--- src/rtl/bch80_64_pkg.sv ---
// Shared definitions for the (80,64) systematic code: widths, parity-row
// table (also used by the encoder), decoder state type and syndrome function.
package bch80_64_pkg;

  localparam int unsigned CW_W   = 80;
  localparam int unsigned DATA_W = 64;
  localparam int unsigned PAR_W  = 16;

  // Bits [15:10] carry the column index so rows are distinct; the low 3 set
  // bits keep every row at weight >= 2 so no row aliases a parity-bit error.
  localparam logic [PAR_W-1:0] P_ROWS [DATA_W] = '{
    16'h0007, 16'h0407, 16'h0807, 16'h0C07, 16'h1007, 16'h1407, 16'h1807, 16'h1C07,
    16'h2007, 16'h2407, 16'h2807, 16'h2C07, 16'h3007, 16'h3407, 16'h3807, 16'h3C07,
    16'h4007, 16'h4407, 16'h4807, 16'h4C07, 16'h5007, 16'h5407, 16'h5807, 16'h5C07,
    16'h6007, 16'h6407, 16'h6807, 16'h6C07, 16'h7007, 16'h7407, 16'h7807, 16'h7C07,
    16'h8007, 16'h8407, 16'h8807, 16'h8C07, 16'h9007, 16'h9407, 16'h9807, 16'h9C07,
    16'hA007, 16'hA407, 16'hA807, 16'hAC07, 16'hB007, 16'hB407, 16'hB807, 16'hBC07,
    16'hC007, 16'hC407, 16'hC807, 16'hCC07, 16'hD007, 16'hD407, 16'hD807, 16'hDC07,
    16'hE007, 16'hE407, 16'hE807, 16'hEC07, 16'hF007, 16'hF407, 16'hF807, 16'hFC07
  };

  typedef enum logic [1:0] {
    ST_IDLE,
    ST_SYND,
    ST_SEARCH,
    ST_OUT
  } state_e;

  function automatic logic [PAR_W-1:0] syndrome(input logic [CW_W-1:0] cw);
    logic [PAR_W-1:0] s;
    s = cw[PAR_W-1:0];
    for (int unsigned j = 0; j < DATA_W; j++) begin
      if (cw[7'(CW_W-1-j)]) s ^= P_ROWS[6'(j)];
    end
    return s;
  endfunction

endpackage

--- src/rtl/bch80_64_syn.sv ---
// Combinational syndrome generator; with a zero parity field it yields the
// encoder's parity bits.
import bch80_64_pkg::*;

module bch80_64_syn (
  input  logic [CW_W-1:0]  cw,
  output logic [PAR_W-1:0] syn
);

  always_comb syn = syndrome(cw);

endmodule

--- src/rtl/bch80_64_dec.sv ---
// (80,64) single-error-correcting decoder with sequential column search.
// Optional saturating error counters when BCH80_64_DEC_ERR_CNT_EN is defined.
import bch80_64_pkg::*;

module bch80_64_dec #(
  parameter int unsigned LANES = 4
) (
  input  logic             clk,
  input  logic             rst_n,
  input  logic             in_valid,
  output logic             in_ready,
  input  logic [CW_W-1:0]  in_cw,
  output logic             out_valid,
  input  logic             out_ready,
  output logic [DATA_W-1:0] out_data,
  output logic             out_corr,
  output logic             out_uncorr,
  output logic [6:0]       out_err_pos
`ifdef BCH80_64_DEC_ERR_CNT_EN
  ,
  output logic [15:0]      cnt_corr,
  output logic [15:0]      cnt_uncorr
`endif
);

  state_e            state_q, state_d;
  logic              rdy_q, rdy_d;
  logic [CW_W-1:0]   cw_q, cw_d;
  logic [PAR_W-1:0]  syn_q, syn_d;
  logic [5:0]        idx_q, idx_d;
  logic              corr_q, corr_d;
  logic              uncorr_q, uncorr_d;
  logic [6:0]        pos_q, pos_d;

  logic [PAR_W-1:0]  syn_w;
  logic              found;
  logic [5:0]        jj;
  logic [5:0]        jsel;
  logic [6:0]        kpos;
  logic [6:0]        fpos;
  logic              last;

  bch80_64_syn u_syn (
    .cw  (cw_q),
    .syn (syn_w)
  );

  always_comb begin
    state_d  = state_q;
    cw_d     = cw_q;
    syn_d    = syn_q;
    idx_d    = idx_q;
    corr_d   = corr_q;
    uncorr_d = uncorr_q;
    pos_d    = pos_q;
    found    = 1'b0;
    jj       = '0;
    jsel     = '0;
    kpos     = '0;
    fpos     = '0;
    last     = ({1'b0, idx_q} + 7'(LANES)) == 7'(DATA_W);

    case (state_q)
      ST_IDLE: begin
        if (in_valid && rdy_q) begin
          cw_d     = in_cw;
          corr_d   = 1'b0;
          uncorr_d = 1'b0;
          pos_d    = '0;
          state_d  = ST_SYND;
        end
      end
      ST_SYND: begin
        syn_d = syn_w;
        if (syn_w == '0) begin
          state_d = ST_OUT;
        end else if ((syn_w & (syn_w - PAR_W'(1))) == '0) begin
          // One-hot syndrome: the error sits in the parity field at that bit.
          for (int unsigned b = 0; b < PAR_W; b++) begin
            if (syn_w[4'(b)]) kpos = 7'(b);
          end
          cw_d[kpos] = ~cw_q[kpos];
          corr_d     = 1'b1;
          pos_d      = kpos;
          state_d    = ST_OUT;
        end else begin
          idx_d   = '0;
          state_d = ST_SEARCH;
        end
      end
      ST_SEARCH: begin
        for (int unsigned i = 0; i < LANES; i++) begin
          jj = idx_q + 6'(i);
          if (!found && syn_q == P_ROWS[jj]) begin
            found = 1'b1;
            jsel  = jj;
          end
        end
        if (found) begin
          fpos       = 7'(CW_W-1) - {1'b0, jsel};
          cw_d[fpos] = ~cw_q[fpos];
          corr_d     = 1'b1;
          pos_d      = fpos;
          state_d    = ST_OUT;
        end else if (last) begin
          uncorr_d = 1'b1;
          state_d  = ST_OUT;
        end else begin
          idx_d = idx_q + 6'(LANES);
        end
      end
      ST_OUT: begin
        if (out_ready) state_d = ST_IDLE;
      end
      default: state_d = ST_IDLE;
    endcase

    rdy_d = (state_d == ST_IDLE);
  end

  always_ff @(posedge clk or negedge rst_n) begin
    if (!rst_n) begin
      state_q  <= ST_IDLE;
      rdy_q    <= 1'b0;
      cw_q     <= '0;
      syn_q    <= '0;
      idx_q    <= '0;
      corr_q   <= 1'b0;
      uncorr_q <= 1'b0;
      pos_q    <= '0;
    end else begin
      state_q  <= state_d;
      rdy_q    <= rdy_d;
      cw_q     <= cw_d;
      syn_q    <= syn_d;
      idx_q    <= idx_d;
      corr_q   <= corr_d;
      uncorr_q <= uncorr_d;
      pos_q    <= pos_d;
    end
  end

  assign in_ready    = rdy_q;
  assign out_valid   = (state_q == ST_OUT);
  assign out_data    = cw_q[CW_W-1:PAR_W];
  assign out_corr    = corr_q;
  assign out_uncorr  = uncorr_q;
  assign out_err_pos = pos_q;

`ifdef BCH80_64_DEC_ERR_CNT_EN
  logic [15:0] cnt_corr_q, cnt_corr_d;
  logic [15:0] cnt_uncorr_q, cnt_uncorr_d;

  always_comb begin
    cnt_corr_d   = cnt_corr_q;
    cnt_uncorr_d = cnt_uncorr_q;
    if (state_q == ST_OUT && out_ready) begin
      if (corr_q && cnt_corr_q != '1)     cnt_corr_d   = cnt_corr_q + 16'd1;
      if (uncorr_q && cnt_uncorr_q != '1) cnt_uncorr_d = cnt_uncorr_q + 16'd1;
    end
  end

  always_ff @(posedge clk or negedge rst_n) begin
    if (!rst_n) begin
      cnt_corr_q   <= '0;
      cnt_uncorr_q <= '0;
    end else begin
      cnt_corr_q   <= cnt_corr_d;
      cnt_uncorr_q <= cnt_uncorr_d;
    end
  end

  assign cnt_corr   = cnt_corr_q;
  assign cnt_uncorr = cnt_uncorr_q;
`endif

endmodule

--- config.mk ---
export PLATFORM = asap7
export DESIGN_NAME = bch80_64_dec
export DESIGN_NICKNAME = d
export VERILOG_FILES = /design/src/rtl/bch80_64_pkg.sv /design/src/rtl/bch80_64_syn.sv /design/src/rtl/bch80_64_dec.sv
export SDC_FILE = /design/constraint.sdc
export NUM_CORES = 1
export LEC_CHECK = 0
export ABC_CLOCK_PERIOD_IN_PS = 555
export BUFFER_PORTS_ARGS = -buffer_cell BUFx2_ASAP7_75t_R
export CAP_MARGIN = 20
export CELL_PAD_IN_SITES_DETAIL_PLACEMENT = 1
export CELL_PAD_IN_SITES_GLOBAL_PLACEMENT = 1
export CORE_MARGIN = 1
export CORE_UTILIZATION = 35
export CORNER = BC
export CTS_CLUSTER_SIZE = 30
export DETAILED_ROUTE_END_ITERATION = 12
export PLACE_DENSITY = 0.71
export SLEW_MARGIN = 15
export SYNTH_ARGS = -nofsm -noshare
export SYNTH_HDL_FRONTEND = slang
export SYNTH_SLANG_ARGS = --single-unit
--- constraint.sdc ---
# times in ps, capacitances in fF
create_clock -name clk -period 555 [get_ports clk]
set_input_delay 166.5 -clock clk [delete_from_list [all_inputs] [get_ports clk]]
set_output_delay 166.5 -clock clk [all_outputs]
set_load 1 [all_outputs]
==> results of run 1 <==
==> synthesized netlist by cell type, types with 15 or more instances <==
library cell,count
AND3x1,83
BUFx2,142
INVx1,109
OR3x1,36
AO21x1,106
OR4x1,15
OA21x2,102
AO22x1,52
AOI21x1,62
XOR2x2,26
NAND2x1,52
AND2x2,37
AO22x2,19
XNOR2x2,106
AND4x1,18
XNOR2x1,29
NOR2x1,34
DFFASRHQNx1,112
==> area by class of cell <==
| type | instances | area share (%) |
|---|---|---|
| multi-input cells | 885 | 57.9 |
| flip-flops and latches | 112 | 24.2 |
| repair buffers | 183 | 8.18 |
| tie cells | 112 | 2.79 |
| inverters | 110 | 2.75 |
| well taps | 158 | 2.63 |
| clock buffers | 13 | 1.36 |
| clock inverters | 3 | 0.141 |
==> final timing paths <==
| check | from | end | slack, ps |
|---|---|---|---|
| max in group asynchronous | rst_n | cw_q[50] | 321 |
| hold / removal | syn_q[7] | syn_q[7] | 40 |
| setup / recovery | cw_q[48] | cw_q[73] | 57 |
| setup reg to reg | cw_q[48] | cw_q[73] | 57 |
| min in group asynchronous | rst_n | cw_q[69] | 145 |
| hold reg to reg | syn_q[7] | syn_q[7] | 40 |
==> metal layers <==
| layer | global-route usage (%) | routed length, um |
|---|---|---|
| M2 | 24.8 | 1900 |
| M3 | 23.3 | 2610 |
| M4 | 2.57 | 440 |
| M5 | 2.43 | 147 |
| M6 | 0 | 0 |
| M7 | 0 | 0 |
==> logic make-up after synthesis <==
family,share of synthesized area (%)
buffers and inverters,10.2
DFF,26.4
and+or+nand+nor,17.1
xor gates and xnor gates,16.5
AOI/OAI and AO/OA,29.7
other,0.0272
adders and majority gates,0.0817
==> critical path: stages (launching register included) <==
cell,delay [ps]
DFFASRHQNx1,62
XNOR2x1,32
XOR2x2,35
XNOR2x2,28
XNOR2x2,22
XNOR2x2,24
XNOR2x2,27
INVx1,16
OR3x1,31
NAND2x1,13
AO32x1,20
AND5x2,36
OA21x2,42
BUFx6f,25
AO22x1,25
==> registers in the layout, indices dropped and copies added, names as in the netlist <==
register and count:
in_ready 1, out_corr 1, out_err_pos 7, cw_q 80
out_uncorr 1, syn_q 16, state_q 2, idx_q 4
==> per-stage QoR <==
stage / instance area (um^2) / instances / util (%) / setup WS (ps)
floorplan: 165 / 1373 / - / 140
global placement: 172 / 1558 / 37.7 / 80.1
global route: 175 / 1576 / 38.5 / 48.4
CTS: 175 / 1574 / 38.3 / 74.0
finish: 175 / 1576 / 38.5 / 57.2
detailed placement: 172 / 1558 / 37.7 / 78.2
==> out/summary.txt, run 1 <==
Outcome: finished clean
Chip height: 23.4 um
Final setup viols: 0
Max-slew violations: 0
Post-CTS setup buffers: 0
Clock transition at path regs: 16 ps
Share of layout cells above drive strength 1: 37.7%
Ys Warns: 1
Core Area: 456 um^2
First drt pass iteration count: 4
Vias/cell: 8.22
Congestion Overflow GR: 0
Total Die Area: 548 um^2
Worst skew pair latency: 48 ps
Unique masters post-synth: 44
Final worst-path cycle share: 89.7%
Fin. Hold Viols: 0
Rows: 79
Worst Setup Start Kind: register
Period minus WS final: 498 ps
Area Overhead vs Synth: 9.24%
DP HPWL: 3890 um
Share of the synthesized area in the top cell type: 26.4%
Starting Density: 35.2%
Largest net degree at the start of global routing: 113
First DRT Iteration DRCs: 291
Post-CTS Resized: 0
Die width: 23.4 um
Seq/Total Area, Yosys: 26.4%
DRT antenna net count: 0
Clk sinks: 112
Root buffer cell: BUFx8
#FFs+latches synth: 112
DRC violation count after routing: 0
Slew headroom: 20.9%
Routed WL: 5100 um
Mapped Area: 161 um^2
Layout Skew: 4.87 ps
Hold Slack: 39.7 ps
CTS tree: done
Register area: 42.5 um^2
F_max: 2.01 GHz
Multi-input gate area: 102 um^2
Crit path DAT: 530 ps
Unrepaired setup endpoints after global routing: false
CTS buffer count: 9
Min-Delay Path Depth: 1
CTS hold repair buffers: 0
Main area contributors after synthesis: DFFASRHQNx1 26%, XNOR2x2 11%, OA21x2 6.5%
Via count: 12,952
Post-Syn Instances: 1,262
Avg WL per Cell: 3.24 um
First-pass GRT wire length: 7350 um
FILL cells: 2,820
Most frequent cells in the layout: 158 x BUFx2, 112 x DFFASRHQNx1, 112 x TIEHIx1
GR Util All Layers: 11.0%
Port bufs: 158
Ys async rst share: 100%
Vias in the first global route: 11,625
Primary FF master, synth: DFFASRHQNx1
Nets: 1,497
Worst reg2reg path depth: 14
Longest Clk Path Bufs: 2
CP Capture Type: register
Clock H-tree levels: 3
Worst slew pin tran: 253 ps
Hold Path Class: reg -> reg
Commonest non-fill, non-tap cell in the layout: BUFx2
Synth area leader: DFFASRHQNx1
Max Cap Violations: 0
GPL Wtd Cong: 0.614
CP Max Fanout: 43
Critical path class: reg -> reg
# diodes: 0
Avg Cell Area, Syn: 0.127 um^2
CP required: 587 ps
Io pins: 159
Setup total negative slack: 0 ps
Power of run 1 is not shown: default switching activity piles up to over one toggle a cycle in this logic, so the estimate is an artifact.
==> inputs of run 2 (changes only) <==
==> constraint.sdc (replaced) <==
# times in ps, capacitances in fF
create_clock -name clk -period 555 [get_ports clk]
set_input_delay 111 -clock clk [delete_from_list [all_inputs] [get_ports clk]]
set_output_delay 111 -clock clk [all_outputs]
set_load 1 [all_outputs]
==> out/summary.txt, run 2 (synthesis results as in run 1) <==
Worst Setup Start Kind: register
Commonest non-fill, non-tap cell in the layout: BUFx2
# diodes: 0
CTS hold repair buffers: 0
CP required: 587 ps
Fin. Hold Viols: 0
FILL cells: 2,787
Starting Density: 35.2%
Worst slew pin tran: 258 ps
Final worst-path cycle share: 89.1%
Chip height: 23.4 um
Max Cap Violations: 0
Largest net degree at the start of global routing: 66
GR Util All Layers: 11.0%
Clock H-tree levels: 3
Worst skew pair latency: 47 ps
Rows: 79
Vias in the first global route: 11,633
Most flop-heavy register: cw_q
Congestion Overflow GR: 0
Vias/cell: 8.37
Routed wl M4: 469 um
Max reg flops: 80
Final setup viols: 0
Via count: 13,172
Nets: 1,495
First DRT Iteration DRCs: 400
Clock transition at path regs: 16 ps
First-pass GRT wire length: 7370 um
CP Capture Type: register
Most frequent cells in the layout: 158 x BUFx2, 112 x DFFASRHQNx1, 112 x TIEHIx1
Critical path class: reg -> reg
Port bufs: 158
Period minus WS final: 494 ps
Layout Skew: 3.60 ps
M2 WL: 1900 um
Root buffer cell: BUFx8
Longest Clk Path Bufs: 2
Die width: 23.4 um
Avg WL per Cell: 3.28 um
Core Area: 456 um^2
Routed wl M3: 2600 um
DRC violation count after routing: 0
Clk sinks: 112
Io pins: 159
DP HPWL: 3950 um
Setup total negative slack: 0 ps
GPL Wtd Cong: 0.641
Final Util: 38.4%
CTS buffer count: 9
Hold Path Class: reg -> reg
Area Overhead vs Synth: 8.98%
Post-CTS setup buffers: 0
Outcome: finished clean
F_max: 2.02 GHz
First drt pass iteration count: 4
DRT antenna net count: 0
Slew headroom: 19.4%
Routed WL: 5160 um
Share of layout cells above drive strength 1: 37.6%
CTS tree: done
Unrepaired setup endpoints after global routing: false
Max-slew violations: 0
Crit path DAT: 526 ps
Total Die Area: 548 um^2
Post-CTS Resized: 0
CP Max Fanout: 43
[run 2: cell types whose count changed in the layout (fill, tap and decap cells not counted), sizes merged]
cell,delta
BUF,-1
INV,-1
[run 2: path summary, 6_finish.rpt]
| kind | from | endpoint | slack [ps] | depth (start not counted) |
|---|---|---|---|---|
| max | cw_q[18] | cw_q[19] | 61 | 14 |
| min | out_err_pos[2] | out_err_pos[2] | 40 | 1 |
| max reg2reg | cw_q[18] | cw_q[19] | 61 | 14 |
| min reg2reg | out_err_pos[2] | out_err_pos[2] | 40 | 1 |
| max in group asynchronous | rst_n | out_err_pos[5] | 378 | 2 |
| min in group asynchronous | rst_n | cw_q[69] | 81 | 1 |
[run 2: layer usage]
metal	GRT usage, %	part of all wire, %
M7	0.253	0.29
M6	0.0558	0.058
M5	2.91	3.4
M4	2.62	9.1
M3	22.9	50
M2	24.9	37
[run 2: final cells by class]
cell class	instances	area, um^2	area share (%)
inverter	110	4.83	2.76
tap	158	4.61	2.63
timing repair buffer	181	13.7	7.83
clock buffer	14	2.68	1.53
tie	112	4.90	2.80
multi-input combinational	885	102	58.1
sequential	112	42.5	24.3
clock inverter	2	0.175	0.100
[run 2: worst max-delay path: stages, from the launching register on]
cell and delay (ps):
DFFASRHQNx1 70, XNOR2x1 35, OA21x2 22, OR4x1 30, AND3x1 17, OR3x1 25
AND2x2 20, XNOR2x1 28, OR3x1 35, NAND2x1 13, AO32x1 20, AND5x2 36
OA21x2 43, BUFx6f 25, AO22x1 25
[run 2: through the flow]
| step | cells | setup slack (ps) | hold WS (ps) | cell area, um^2 |
|---|---|---|---|---|
| 2_1_floorplan | 1373 | 140 | 37.7 | 165 |
| 3_3_place_gp | 1558 | 79.1 | 38.7 | 172 |
| 3_5_place_dp | 1558 | 74.6 | 39.8 | 172 |
| 4_1_cts | 1574 | 70.9 | 40.0 | 175 |
| 5_1_grt | 1574 | 46.5 | 41.0 | 175 |
| 6_report | 1574 | 60.5 | 39.7 | 175 |
Power of run 2 is left out for the same reason.
==> inputs of run 3 (changes only) <==
--- a/config.mk
+++ b/config.mk
@@ -5,7 +5,7 @@
 export SDC_FILE = /design/constraint.sdc
 export NUM_CORES = 1
 export LEC_CHECK = 0
-export ABC_CLOCK_PERIOD_IN_PS = 555
+export ABC_CLOCK_PERIOD_IN_PS = 420
 export BUFFER_PORTS_ARGS = -buffer_cell BUFx2_ASAP7_75t_R
 export CAP_MARGIN = 20
 export CELL_PAD_IN_SITES_DETAIL_PLACEMENT = 1
@@ -15,7 +15,7 @@
 export CORNER = BC
 export CTS_CLUSTER_SIZE = 30
 export DETAILED_ROUTE_END_ITERATION = 12
-export PLACE_DENSITY = 0.71
+export PLACE_DENSITY = 0.74
 export SLEW_MARGIN = 15
 export SYNTH_ARGS = -nofsm -noshare
 export SYNTH_HDL_FRONTEND = slang
==> constraint.sdc (replaced) <==
# times in ps, capacitances in fF
create_clock -name clk -period 420 [get_ports clk]
set_input_delay 84 -clock clk [delete_from_list [all_inputs] [get_ports clk]]
set_output_delay 84 -clock clk [all_outputs]
set_load 10 [all_outputs]
==> out/summary.txt, run 3 (synthesis results as in run 1) <==
Clock transition at path regs: 18 ps
Period minus WS final: 428 ps
Longest Clk Path Bufs: 2
Max Cap Violations: 0
Chip height: 23.4 um
Clk sinks: 112
GR Util All Layers: 11.4%
First DRT Iteration DRCs: 293
Avg WL per Cell: 3.13 um
Max reg flops: 80
Vias/cell: 8.01
# diodes: 0
Vias in the first global route: 12,091
Failing checks: negative setup slack
First-pass GRT wire length: 7630 um
Worst skew pair latency: 47 ps
Most flop-heavy register: cw_q
CP Capture Type: register
Root buffer cell: BUFx8
Worst Setup Start Kind: register
Rows: 79
F_max: 2.34 GHz
Register area: 42.5 um^2
Die width: 23.4 um
Fin. Hold Viols: 0
Congestion Overflow GR: 0
Slew headroom: 24.0%
Starting Density: 35.2%
Largest net degree at the start of global routing: 66
CP required: 451 ps
CTS tree: done
CTS buffer count: 9
Multi-input gate area: 102 um^2
Critical path class: reg -> reg
Io pins: 159
Worst slew pin tran: 243 ps
Nets: 1,624
Unrepaired setup endpoints after global routing: true
DRT antenna net count: 0
Placed Area: 182 um^2
Final setup viols: 32
DP HPWL: 4150 um
Final Util: 41.1%
DRC violation count after routing: 0
Total Die Area: 548 um^2
Via count: 13,634
CP Max Fanout: 32
Commonest non-fill, non-tap cell in the layout: BUFx2
Worst setup margin: -8.26 ps
Routed WL: 5330 um
FILL cells: 2,891
Max-slew violations: 0
Core Area: 456 um^2
First drt pass iteration count: 4
Clock H-tree levels: 3
Port bufs: 158
Most frequent cells in the layout: 159 x BUFx2, 136 x BUFx3, 112 x DFFASRHQNx1, 112 x TIEHIx1, 107 x INVx1
Area Overhead vs Synth: 16.6%
GPL Wtd Cong: 0.636
Post-route cell area: 187 um^2
Share of layout cells above drive strength 1: 43.0%
Final worst-path cycle share: 102%
Crit path DAT: 460 ps
Outcome: complete, but fails checks
Layout Skew: 4.58 ps
Hold Path Class: reg -> reg
[run 3: metal layers]
metal  track usage, %  wire, um  up-vias
M4               2.62       527      170
M3               24.3      2720      970
M6                  0         2        0
M7                  0         0        -
M2               25.2      1880     7773
M1                  -         -     4719
M5               3.23       197        2
[run 3: layout make-up]
class                           instances  area share [%]
Inverter                              110            2.59
Multi-Input combinational cell        885            54.4
Clock buffer                           13            1.22
Timing Repair Buffer                  310            13.9
Sequential cell                       112            22.7
Tap cell                              158            2.46
Clock inverter                          3           0.140
Tie cell                              112            2.62
[run 3: worst paths after layout]
kind | start | end | slack [ps] | cells after the start
max in group asynchronous | rst_n | cw_q[48] | 265 | 2
worst max register to register | cw_q[43] | cw_q[20] | -8 | 14
worst min register to register | syn_q[5] | syn_q[5] | 39 | 1
worst max-delay path | cw_q[43] | cw_q[20] | -8 | 14
min in group asynchronous | rst_n | cw_q[20] | 60 | 1
worst min-delay path | syn_q[5] | syn_q[5] | 39 | 1
[run 3: timing repair]
action | 4_1_cts | 5_1_grt
endpoints found under the setup margin | 19 | 73
pin swaps | 1 | 17
hold buffers | 0 | 0
gates resized for setup | 2 | 12
cloned | 0 | 0
setup buffers | 2 | 21
[run 3: metrics by stage]
step | worst slack [ps] | instances | hold slack (ps) | setup TNS, ps
finish | -8.26 | 1703 | 39.5 | -66.0
CTS | 0.395 | 1682 | 40.0 | 0
floorplan | 5.27 | 1373 | 37.7 | 0
global placement | 0.658 | 1664 | 39.0 | 0
global route | -8.23 | 1703 | 40.8 | -188
detailed placement | 1.59 | 1664 | 39.8 | 0
[run 3: critical path, cell delays in order, from the launching register on]
cell         delay [ps]
DFFASRHQNx1          47
XOR2x2               30
XNOR2x1              17
XNOR2x2              31
XNOR2x1              26
XOR2x1               23
AND3x4               24
OR3x1                23
OAI21x1              11
AND4x1               31
OA21x2               20
AND5x2               33
OA21x2               27
BUFx12f              17
AO22x2               28
Power of run 3 is left out for the same reason.
